File: src/rtl/rotate_arbiter.sv
`default_nettype none
// ============================================================================
// Module   : rotate_arbiter
// Purpose  : Two requesters share one 1-bit-per-cycle left-rotate datapath
//            under round-robin arbitration.
// Revision : 1.0
// ============================================================================
module rotate_arbiter #(
    parameter  int N  = 8,
    localparam int RW = $clog2(N)
) (
    input  logic          clk,
    input  logic          rstN,

    input  logic          req0_valid,
    input  logic [N-1:0]  req0_data,
    input  logic [RW-1:0] req0_rfactor,
    output logic          req0_ready,

    input  logic          req1_valid,
    input  logic [N-1:0]  req1_data,
    input  logic [RW-1:0] req1_rfactor,
    output logic          req1_ready,

    output logic          out_valid,
    output logic [N-1:0]  out_data,
    output logic          out_id,
    input  logic          out_ready,

    output logic          busy
);

    typedef enum logic [1:0] {
        ST_IDLE   = 2'd0,
        ST_ROTATE = 2'd1,
        ST_DONE   = 2'd2
    } state_t;

    localparam logic [RW-1:0] C_ONE  = RW'(1);
    localparam logic [RW-1:0] C_ZERO = '0;

    state_t        r_state;
    state_t        w_next_state;
    logic [N-1:0]  r_work;
    logic [RW-1:0] r_count;
    logic          r_out_id;
    logic          r_last;

    logic          w_idle;
    logic          w_any;
    logic          w_pick1;
    logic          w_grant;
    logic [N-1:0]  w_sel_data;
    logic [RW-1:0] w_sel_rfactor;
    logic [N-1:0]  w_rotated;

    // ------------------------------------------------------------------
    // Arbitration: a lone request wins outright; on a tie the requester
    // that was not granted last wins. Grants are masked while in reset.
    // ------------------------------------------------------------------
    assign w_idle        = (r_state == ST_IDLE);
    assign w_any         = req0_valid | req1_valid;
    assign w_pick1       = (req0_valid & req1_valid) ? ~r_last : req1_valid;
    assign w_grant       = rstN & w_idle & w_any;

    assign req0_ready    = w_grant & ~w_pick1;
    assign req1_ready    = w_grant &  w_pick1;

    assign w_sel_data    = w_pick1 ? req1_data    : req0_data;
    assign w_sel_rfactor = w_pick1 ? req1_rfactor : req0_rfactor;

    assign w_rotated     = {r_work[N-2:0], r_work[N-1]};

    // ------------------------------------------------------------------
    // Next-state logic
    // ------------------------------------------------------------------
    always_comb begin
        w_next_state = r_state;
        case (r_state)
            ST_IDLE: begin
                if (w_grant) begin
                    w_next_state = (w_sel_rfactor == C_ZERO) ? ST_DONE : ST_ROTATE;
                end
            end
            ST_ROTATE: begin
                if (r_count == C_ONE) begin
                    w_next_state = ST_DONE;
                end
            end
            ST_DONE: begin
                if (out_ready) begin
                    w_next_state = ST_IDLE;
                end
            end
            default: w_next_state = ST_IDLE;
        endcase
    end

    always_ff @(posedge clk or negedge rstN) begin
        if (!rstN) begin
            r_state <= ST_IDLE;
        end else begin
            r_state <= w_next_state;
        end
    end

    // ------------------------------------------------------------------
    // Datapath: capture on transfer, rotate one bit per ROTATE cycle.
    // Pointer resets to 1 so requester 0 wins the first tie.
    // ------------------------------------------------------------------
    always_ff @(posedge clk or negedge rstN) begin
        if (!rstN) begin
            r_work   <= '0;
            r_count  <= '0;
            r_out_id <= 1'b0;
            r_last   <= 1'b1;
        end else begin
            case (r_state)
                ST_IDLE: begin
                    if (w_grant) begin
                        r_work   <= w_sel_data;
                        r_count  <= w_sel_rfactor;
                        r_out_id <= w_pick1;
                        r_last   <= w_pick1;
                    end
                end
                ST_ROTATE: begin
                    r_work  <= w_rotated;
                    r_count <= r_count - C_ONE;
                end
                default: begin
                    r_work <= r_work;
                end
            endcase
        end
    end

    assign out_valid = (r_state == ST_DONE);
    assign out_data  = r_work;
    assign out_id    = r_out_id;
    assign busy      = (r_state != ST_IDLE);

endmodule
`default_nettype wire
File: config.mk
export PLATFORM = asap7
export DESIGN_NAME = rotate_arbiter
export DESIGN_NICKNAME = d
export VERILOG_FILES = /design/src/rtl/rotate_arbiter.sv
export SDC_FILE = /design/constraint.sdc
export NUM_CORES = 1
export LEC_CHECK = 0
export BUFFER_PORTS_ARGS = -buffer_cell BUFx3_ASAP7_75t_R
export CAP_MARGIN = 20
export CORE_MARGIN = 2
export CORE_UTILIZATION = 25
export CORNER = BC
export DETAILED_ROUTE_END_ITERATION = 10
export GPL_TIMING_DRIVEN = 0
export PLACE_DENSITY = 0.52
export SETUP_SLACK_MARGIN = 10.0
export SYNTH_ARGS = -nofsm -noshare
export SYNTH_HDL_FRONTEND = slang
export SYNTH_SLANG_ARGS = --single-unit
File: constraint.sdc
# times in ps, capacitances in fF
create_clock -name clk -period 270 [get_ports clk]
set_clock_uncertainty 20 [all_clocks]
set_input_delay 0 -clock clk [delete_from_list [all_inputs] [get_ports clk]]
set_output_delay 0 -clock clk [all_outputs]
set_load 5 [all_outputs]
==> run metrics, run 1 <==
RSZ-0062 raised after global routing=no; CTS max path bufs=2; Syn-to-layout area delta=62.6%; CP max FO=10; final setup TNS=0 ps; Worst Hold Class=in2reg; CTS sink cnt=15; Netlist cell types=28; Total GRT Usage=0.0401; status=complete, no violations; die area=139 µm²; clock-pin slew on the worst setup and hold paths=20 ps; FF-to-FF End=r_state[1]; DR WL M3=216 µm; CP arrival=194 ps; M4 wire length=33 µm; Req. time, crit path=250 ps; DP Area=20.9 µm²; Synth top area share=0.374; Post-Synthesis Cell Area=15.2 µm²; reg2reg setup slack=73 ps; post-synth top area cell=DFFASRHQNx1; Final nets=242; number of detailed-routing iterations run before antenna repair=4; total power=0.663 mW; CP Class=reg2out; share of layout cells above drive strength 1=0.617; FF-to-FF Start=r_state[0]; via count=1533; Critical-path top delay cell=DFFASRHQNx1; Tmin final=214 ps; worst r2r path cells=7; synth top area cells=DFFASRHQNx1 37%, OA211x2 10%, OAI22x1 7.7%, AO21x1 6.3%, AO21x2 5.4%; Worst-Skew Late Latency=32 ps; pin count of the biggest net entering global routing=16; Final ANT Viol Nets=0; Core Rows=28; CP startpoint kind=register; worst vdd ir=3.60 mV; leading cell type in the layout, fill and taps excluded=BUFx2; Max Clock Freq=4660 MHz; Cells after Synth=108; worst-margin pin slew=58.9 ps; Synth Area per Inst=0.141 µm²; Port Buffer Count=39; Congestion Overflow GR=0; worst path cell trace=BUFx4f, AND3x1, BUFx6f, AND2x2, BUFx3; Antenna diodes=0; CTS Buf Count=3; Synthesis Warnings=1; first-pass GRT wire length=714 µm; prevailing post-synth register cell=DFFASRHQNx1; largest stage delay on the critical path=55 ps; HPWL after DPL=339 µm; Max Transition Viols Final=0; Placer Congestion=0.531; CTS tree=built; CP startpoint=r_state[1]; Max-Cap Viols=0; Leak Pwr=12.3 nW; cell area power density=26800 nW/µm²; final setup fails=0; flops & latches, synth=15; Core ar.=58.4 µm²; Initial Utilization=0.260; DRT M2 WL=150 µm; crit-path leading delay family=buffers and inverters; WL per Instance=1.68 µm; # IOs=40; chip width=11.8 µm; Worst setup endpoint=req0_ready; Slew headroom=0.816; number of remaining DRC errors=0; crit share post-route=0.794; vias per cell=5.68; WP depth=5; number of global-route vias before repair=1463; root buffer cell=BUFx2; asr flop ratio synth=1.00; Setup crit end kind=primary output; CTS HTree Levels=1; post-synthesis sequential area ratio=0.374; fillers=313; post-route cell area=24.7 µm²; chip height=11.8 µm; endpoints failing hold=0; routed wire length=453 µm; CP bufs+invs=3; drt initial violations=19; post-CTS sizing=0; worst hold slack=1.69 ps; commonest cells after routing, fill and taps aside=55 x BUFx2, 40 x BUFx3, 15 x DFFASRHQNx1, 15 x TIEHIx1, 13 x OA211x2
[synth_stat cells (2+ instances only)]
cell         instances
AND3x1               4
OA21x2               4
BUFx6f               3
DFFASRHQNx1         15
BUFx2                2
OAI22x1              8
OA211x2             13
NAND2x1              2
AO21x2               8
OR2x2                2
AO21x1              11
INVx1               12
AND2x2               2
OAI21x1              4
AOI21x1              3
OR3x1                3
[worst min-delay path by stage]
stage	end	slack, ps	from	cells past startpoint
floorplan	r_last	-46	rstN	0
global placement	out_data[0]	-16	rstN	1
detailed placement	out_data[0]	-16	rstN	1
CTS	r_state[1]	1	req1_rfactor[1]	6
global route	r_state[1]	2	req1_rfactor[1]	6
finish	r_state[1]	2	req1_rfactor[1]	6
[final cells by class]
class                           count  area (µm²)  share of cell area
Tap cell                           56        1.63              0.0660
Tie cell                           15       0.656              0.0265
Sequential cell                    15        5.69               0.230
Clock buffer                        4       0.292              0.0118
Multi-Input combinational cell     72        8.05               0.325
Buffer                              7       0.787              0.0318
Inverter                           13       0.642              0.0259
Timing Repair Buffer               88        6.98               0.282
[flip-flops by register name, summed over array words and instances, names as in the netlist]
name,cells
out_data,8
out_id,1
r_count,3
r_last,1
r_state,2
[where the power goes]
| group | switching (mW) | total, mW | leakage, nW | internal (mW) |
|---|---|---|---|---|
| sequential | 0.0570 | 0.196 | 1.70 | 0.139 |
| combinational | 0.201 | 0.420 | 10.4 | 0.219 |
| clock | 0.0275 | 0.0473 | 0.174 | 0.0198 |
[repair_timing]
| action | 4_1_cts | 5_1_grt |
|---|---|---|
| hold buffers | 49 | 0 |
| setup buffers | 0 | 0 |
| endpoints found under the hold margin | 30 | 0 |
| endpoints found under the setup margin | 0 | 0 |
[metrics by stage]
step / worst slack [ps] / util / std cells
finish: 55.6 / 0.424 / 270
global route: 49.7 / 0.424 / 270
CTS: 56.3 / 0.424 / 270
detailed placement: 92.3 / 0.357 / 217
global placement: 91.8 / 0.357 / 217
floorplan: 100 / - / 122
[metal layers]
metal / vias to the layer above / global-route usage / part of all wire
M7: - / 0 / 0
M6: 0 / 0 / 0
M5: 0 / 0.0282 / 0.12
M4: 39 / 0.0118 / 0.073
M3: 89 / 0.0802 / 0.48
M2: 816 / 0.0762 / 0.33
M1: 589 / - / -
[worst register-to-register path, stage delays in order, from the launching register on]
cell	delay [ps]
DFFASRHQNx1	66
INVx6	15
OR3x1	23
BUFx2	15
OA21x2	12
BUFx2	14
AOI21x1	8
BUFx2	13
[cells by family (layout without fill, tap and decap cells)]
family	after synthesis	in the layout	synth area share
buf+inv	20	112	0.0940
xor+xnor	1	1	0.0105
compound gates	55	55	0.418
simple gates	16	16	0.101
other cells	1	15	0.00288
flops	15	15	0.374
No activity file was read; power rests on OpenSTA's default activity.
==> run 2: changes to the inputs <==
==> constraint.sdc (replaced) <==
# times in ps, capacitances in fF
create_clock -name clk -period 218 [get_ports clk]
set_clock_uncertainty 20 [all_clocks]
set_input_delay 0 -clock clk [delete_from_list [all_inputs] [get_ports clk]]
set_output_delay 0 -clock clk [all_outputs]
set_load 5 [all_outputs]
==> run metrics, run 2 (synthesized netlist as in run 1, its figures left out) <==
number of remaining DRC errors=0 (unchanged); worst vdd ir=4.45 mV (was 3.60 mV); commonest cells after routing, fill and taps aside=55 x BUFx2, 41 x BUFx3, 15 x DFFASRHQNx1, 15 x TIEHIx1, 13 x OA211x2 (was 55 x BUFx2, 40 x BUFx3, 15 x DFFASRHQNx1, 15 x TIEHIx1, 13 x OA211x2); DP Area=20.9 µm² (unchanged); switching pwr=0.355 mW (was 0.286 mW); Max-Cap Viols=0 (unchanged); internal power=0.478 mW (was 0.377 mW); first-pass GRT wire length=714 µm (unchanged); combinational share of power=0.650 (was 0.633); DR WL M3=216 µm (unchanged); Total GRT Usage=0.0401 (unchanged); Setup crit end kind=primary output (unchanged); placed insts=217 (unchanged); area of the multi-input gates=8.06 µm² (was 8.05 µm²); final setup fails=0 (unchanged); endpoints failing hold=0 (unchanged); worst-margin pin slew=53.2 ps (was 58.9 ps); worst path cell trace=BUFx4f, AND3x2, BUFx6f, AND2x2, BUFx3 (was BUFx4f, AND3x1, BUFx6f, AND2x2, BUFx3); RSZ-0062 raised after global routing=no (unchanged); Syn-to-layout area delta=64.2% (was 62.6%); status=complete, no violations (unchanged); pre-CTS setup slack=40.3 ps (was 92.3 ps); Clock power frac=0.070 (was 0.071); Congestion Overflow GR=0 (unchanged); CTS tree=built (unchanged); # IOs=40 (unchanged); Tmin final=200 ps; CTS Buf Count=3 (unchanged); Placer Congestion=0.531 (unchanged); Core ar.=58.4 µm² (unchanged); DRT M2 WL=149 µm (was 150 µm); clock-pin slew on the worst setup and hold paths=19 ps (was 20 ps); root buffer cell=BUFx2 (unchanged); drt initial violations=24 (was 19); Max Transition Viols Final=0 (unchanged); Worst Hold Class=in2reg (unchanged); share of layout cells above drive strength 1=0.625 (was 0.617); CTS max path bufs=2 (unchanged); final setup TNS=0 ps (unchanged); number of detailed-routing iterations run before antenna repair=4 (unchanged); Register Area=5.69 µm² (unchanged); die area=139 µm² (unchanged); CTS HTree Levels=1 (unchanged); Slew headroom=0.834 (was 0.816); CP arrival=180 ps (was 194 ps); Req. time, crit path=198 ps (was 250 ps); Initial Utilization=0.260 (unchanged); CP Class=reg2out (unchanged); leading cell type in the layout, fill and taps excluded=BUFx2 (unchanged); setup ws final=17.5 ps (was 55.6 ps); chip width=11.8 µm (unchanged); vias per cell=5.65 (was 5.68); Top Metal Used=M5 (unchanged); CTS sink cnt=15 (unchanged); max reg flops=8 (unchanged); Max Clock Freq=4990 MHz; M4 wire length=34 µm (was 33 µm); chip height=11.8 µm (unchanged); CP startpoint kind=register (unchanged); pin count of the biggest net entering global routing=16 (unchanged); Critical-path top delay cell=DFFASRHQNx1 (unchanged); routed wire length=452 µm (was 453 µm); switching share of total power=0.426 (was 0.431); Leak Pwr=12.6 nW (was 12.3 nW); cell area power density=33300 nW/µm² (was 26800 nW/µm²); fillers=312 (was 313); CP max FO=10 (unchanged); Final Non-Filler Cells=272 (was 270); sequential fraction of design power=0.280 (was 0.295); largest stage delay on the critical path=47 ps (was 55 ps); crit share post-route=0.920; Port Buffer Count=39 (unchanged); post-route cell area=25.0 µm² (was 24.7 µm²); Worst-Skew Late Latency=32 ps (about the same); HPWL after DPL=339 µm (unchanged); total power=0.833 mW (was 0.663 mW); Core Util, Final=0.428 (was 0.424); Final ANT Viol Nets=0 (unchanged); Core Rows=28 (unchanged); Antenna diodes=0 (unchanged); WL per Instance=1.66 µm (was 1.68 µm); worst hold slack=0.974 ps (was 1.69 ps); via count=1537 (was 1533); number of global-route vias before repair=1467 (was 1463); Final nets=244 (was 242)
-- run 2: cell types whose count changed in the layout (fill, tap and decap cells not counted) --
cell,change
AND3x1,-1
AND3x2,+1
BUFx3,+1
BUFx6f,+1
-- run 2: final cells by class --
cell class,instances,share of cell area
plain buffers,7,0.0315
repair buffers,90,0.289
clock buffers,4,0.0117
inverters,13,0.0257
multi-input cells,72,0.323
well taps,56,0.0654
tie cells,15,0.0263
flip-flops and latches,15,0.228
-- run 2: path summary, 6_finish.rpt --
| kind | startpoint | endpoint | slack, ps | cells past startpoint |
|---|---|---|---|---|
| setup / recovery | r_state[1] | req0_ready | 18 | 5 |
| hold / removal | req0_valid | out_data[6] | 1 | 4 |
| setup reg to reg | r_state[0] | r_state[1] | 29 | 8 |
| hold reg to reg | out_id | out_id | 19 | 1 |
| max in group asynchronous | rstN | r_last | 137 | 6 |
| min in group asynchronous | rstN | out_data[4] | 10 | 6 |
-- run 2: timing repair --
action	4_1_cts	5_1_grt
gates cloned	0	0
setup endpoints to repair	1	1
gates resized for setup	0	1
hold endpoints to repair	30	0
setup buffers	1	1
hold buffers	49	0
-- run 2: power groups by stage --
| stage | registers (mW) | clock network, mW | logic (mW) |
|---|---|---|---|
| after global placement | 0.244 | 0 | 0.462 |
| after floorplan | 0.237 | 0 | 0.360 |
| after global routing | 0.237 | 0.0625 | 0.565 |
| after detailed placement | 0.246 | 0 | 0.463 |
| final | 0.233 | 0.0583 | 0.541 |
| after CTS | 0.241 | 0.0592 | 0.527 |
-- run 2: layer usage --
layer  up-vias  global-route usage
M3          92              0.0802
M4          37              0.0118
M5           0              0.0282
M7           -                   0
M2         815              0.0762
M1         593                   -
M6           0                   0
-- run 2: worst max-delay path, delay by kind of cell, from the launching register on --
family	cells	cell delay, ps
buffers and inverters	3	55
AND/OR/NAND/NOR	2	43
flip-flops	1	47
==> run 3: changes to the inputs <==
--- a/config.mk
+++ b/config.mk
@@ -11,9 +11,10 @@
 export CORE_UTILIZATION = 25
 export CORNER = BC
 export DETAILED_ROUTE_END_ITERATION = 10
+export GPL_ROUTABILITY_DRIVEN = 0
 export GPL_TIMING_DRIVEN = 0
 export PLACE_DENSITY = 0.52
-export SETUP_SLACK_MARGIN = 10.0
+export SETUP_SLACK_MARGIN = 30.0
 export SYNTH_ARGS = -nofsm -noshare
 export SYNTH_HDL_FRONTEND = slang
 export SYNTH_SLANG_ARGS = --single-unit
==> run metrics, run 3 (synthesized netlist as in run 1, its figures left out) <==
number of global-route vias before repair=1499 (was 1467); RSZ-0062 raised after global routing=yes (was no); WP depth=6 (was 5); Final ANT Viol Nets=0 (unchanged); status=complete, no violations (unchanged); Congestion Overflow GR=0 (unchanged); Final Non-Filler Cells=278 (was 272); Worst Hold End=r_count[2] (was out_data[6]); crit-path leading delay family=buffers and inverters (unchanged); Leak Pwr=13.2 nW (was 12.6 nW); CP startpoint=r_last (was r_state[1]); cell area power density=33000 nW/µm² (was 33300 nW/µm²); clock-pin slew on the worst setup and hold paths=21 ps (was 19 ps); largest stage delay on the critical path=52 ps (was 47 ps); Tmin final=183 ps (was 200 ps); HPWL after DPL=339 µm (unchanged); via count=1564 (was 1537); Syn-to-layout area delta=68.1% (was 64.2%); share of layout cells above drive strength 1=0.635 (was 0.625); root buffer cell=BUFx2 (unchanged); routed wire length=470 µm (was 452 µm); placed insts=217 (unchanged); pin count of the biggest net entering global routing=16 (unchanged); CP bufs+invs=3 (unchanged); Req. time, crit path=218 ps (was 198 ps); number of detailed-routing iterations run before antenna repair=4 (unchanged); worst r2r path cells=6 (was 8); DR WL M3=228 µm (was 216 µm); Worst-Skew Late Latency=32 ps (about the same); Core Rows=28 (unchanged); Port Buffer Count=39 (unchanged); FF-to-FF End=r_count[0] (was r_state[1]); # IOs=40 (unchanged); final setup TNS=0 ps (unchanged); worst vdd ir=4.42 mV (was 4.45 mV); CTS HTree Levels=1 (unchanged); CP max FO=10 (unchanged); CTS tree=built (unchanged); WL per Instance=1.69 µm (was 1.66 µm); total power=0.843 mW (was 0.833 mW); final setup fails=0 (unchanged); reg2reg setup slack=35 ps (was 29 ps); vias per cell=5.63 (was 5.65); crit share post-route=0.838 (was 0.920); WHS Path Cells=5 (was 4); number of remaining DRC errors=0 (unchanged); chip width=11.8 µm (unchanged); CP startpoint kind=register (unchanged); Worst Hold Launch=req0_valid (unchanged); drt initial violations=39 (was 24); Crit path top cell by count=BUFx2; Antenna diodes=0 (unchanged); Critical-path top delay cell=DFFASRHQNx1 (unchanged); endpoints failing hold=0 (unchanged); Worst Hold Class=in2reg (unchanged); DRT M2 WL=157 µm (was 149 µm); Initial Utilization=0.260 (unchanged); Slew headroom=0.833 (was 0.834); Max-Cap Viols=0 (unchanged); Final nets=250 (was 244); FF-to-FF Start=r_last (was r_state[0]); worst path cell trace=BUFx2, OA211x2, AOI211x1, BUFx2, AOI21x1, BUFx2 (was BUFx4f, AND3x2, BUFx6f, AND2x2, BUFx3); CTS sink cnt=15 (unchanged); die area=139 µm² (unchanged); worst-margin pin slew=53.5 ps (was 53.2 ps); Core ar.=58.4 µm² (unchanged); CP Class=reg2reg (was reg2out); pre-CTS setup slack=40.3 ps (unchanged); Setup crit end kind=register (was primary output); M4 wire length=32 µm (was 34 µm); Max Transition Viols Final=0 (unchanged); leading cell type in the layout, fill and taps excluded=BUFx2 (unchanged); CTS Buf Count=3 (unchanged); first-pass GRT wire length=733 µm (was 714 µm); chip height=11.8 µm (unchanged); CP arrival=182 ps (was 180 ps); Total GRT Usage=0.0412 (was 0.0401); Core Util, Final=0.438 (was 0.428); max reg flops=8 (unchanged); CTS max path bufs=2 (unchanged); Max Clock Freq=5470 MHz (was 4990 MHz); commonest cells after routing, fill and taps aside=56 x BUFx2, 47 x BUFx3, 15 x DFFASRHQNx1, 15 x TIEHIx1, 13 x OA211x2 (was 55 x BUFx2, 41 x BUFx3, 15 x DFFASRHQNx1, 15 x TIEHIx1, 13 x OA211x2); setup ws final=35.3 ps (was 17.5 ps)
[run 3: area by class of cell]
cell class / count / area [µm²]
buffer: 7 / 0.816
clock buffer: 4 / 0.292
fill: 310 / 32.8
inverter: 13 / 0.642
multi-input combinational: 72 / 8.16
sequential: 15 / 5.69
tap: 56 / 1.63
tie: 15 / 0.656
timing repair buffer: 96 / 7.67
[run 3: per-layer routing]
layer	global-route usage	part of all wire	vias up
M7	0	0	-
M6	0	0	0
M5	0.0276	0.11	0
M4	0.0116	0.068	35
M3	0.0844	0.49	92
M2	0.0780	0.33	832
M1	-	-	605
[run 3: worst max-delay path by stage]
stage / slack (ps) / endpoint
6_report: 35 / r_count[0]
5_1_grt: 30 / req0_ready
4_1_cts: 31 / req0_ready
3_5_place_dp: 40 / r_count[2]
3_3_place_gp: 40 / r_count[2]
2_1_floorplan: 48 / r_count[1]
[run 3: stage by stage]
stage	area [µm²]	hold slack, ps
finish	25.6	4.13
global route	25.6	4.93
CTS	25.3	2.31
detailed placement	20.9	-16.0
global placement	20.9	-16.0
floorplan	15.8	-45.8
[run 3: worst register-to-register path: stages (launching register included)]
cell and delay, ps:
DFFASRHQNx1 52, BUFx2 27, OA211x2 25, AOI211x1 7
BUFx2 17, AOI21x1 8, BUFx2 14
[run 3: timing repair]
item / in CTS / in global routing
hold buffers: 50 / 0
cloned: 0 / 0
setup buffers: 5 / 2
resized for setup: 2 / 1
endpoints found under the hold margin: 30 / 0
pin swaps: 1 / 0
setup endpoints to repair: 2 / 3
[run 3: power by group]
| part | switching, mW | internal [mW] |
|---|---|---|
| clock network | 0.0342 | 0.0245 |
| registers | 0.0617 | 0.172 |
| logic | 0.263 | 0.287 |
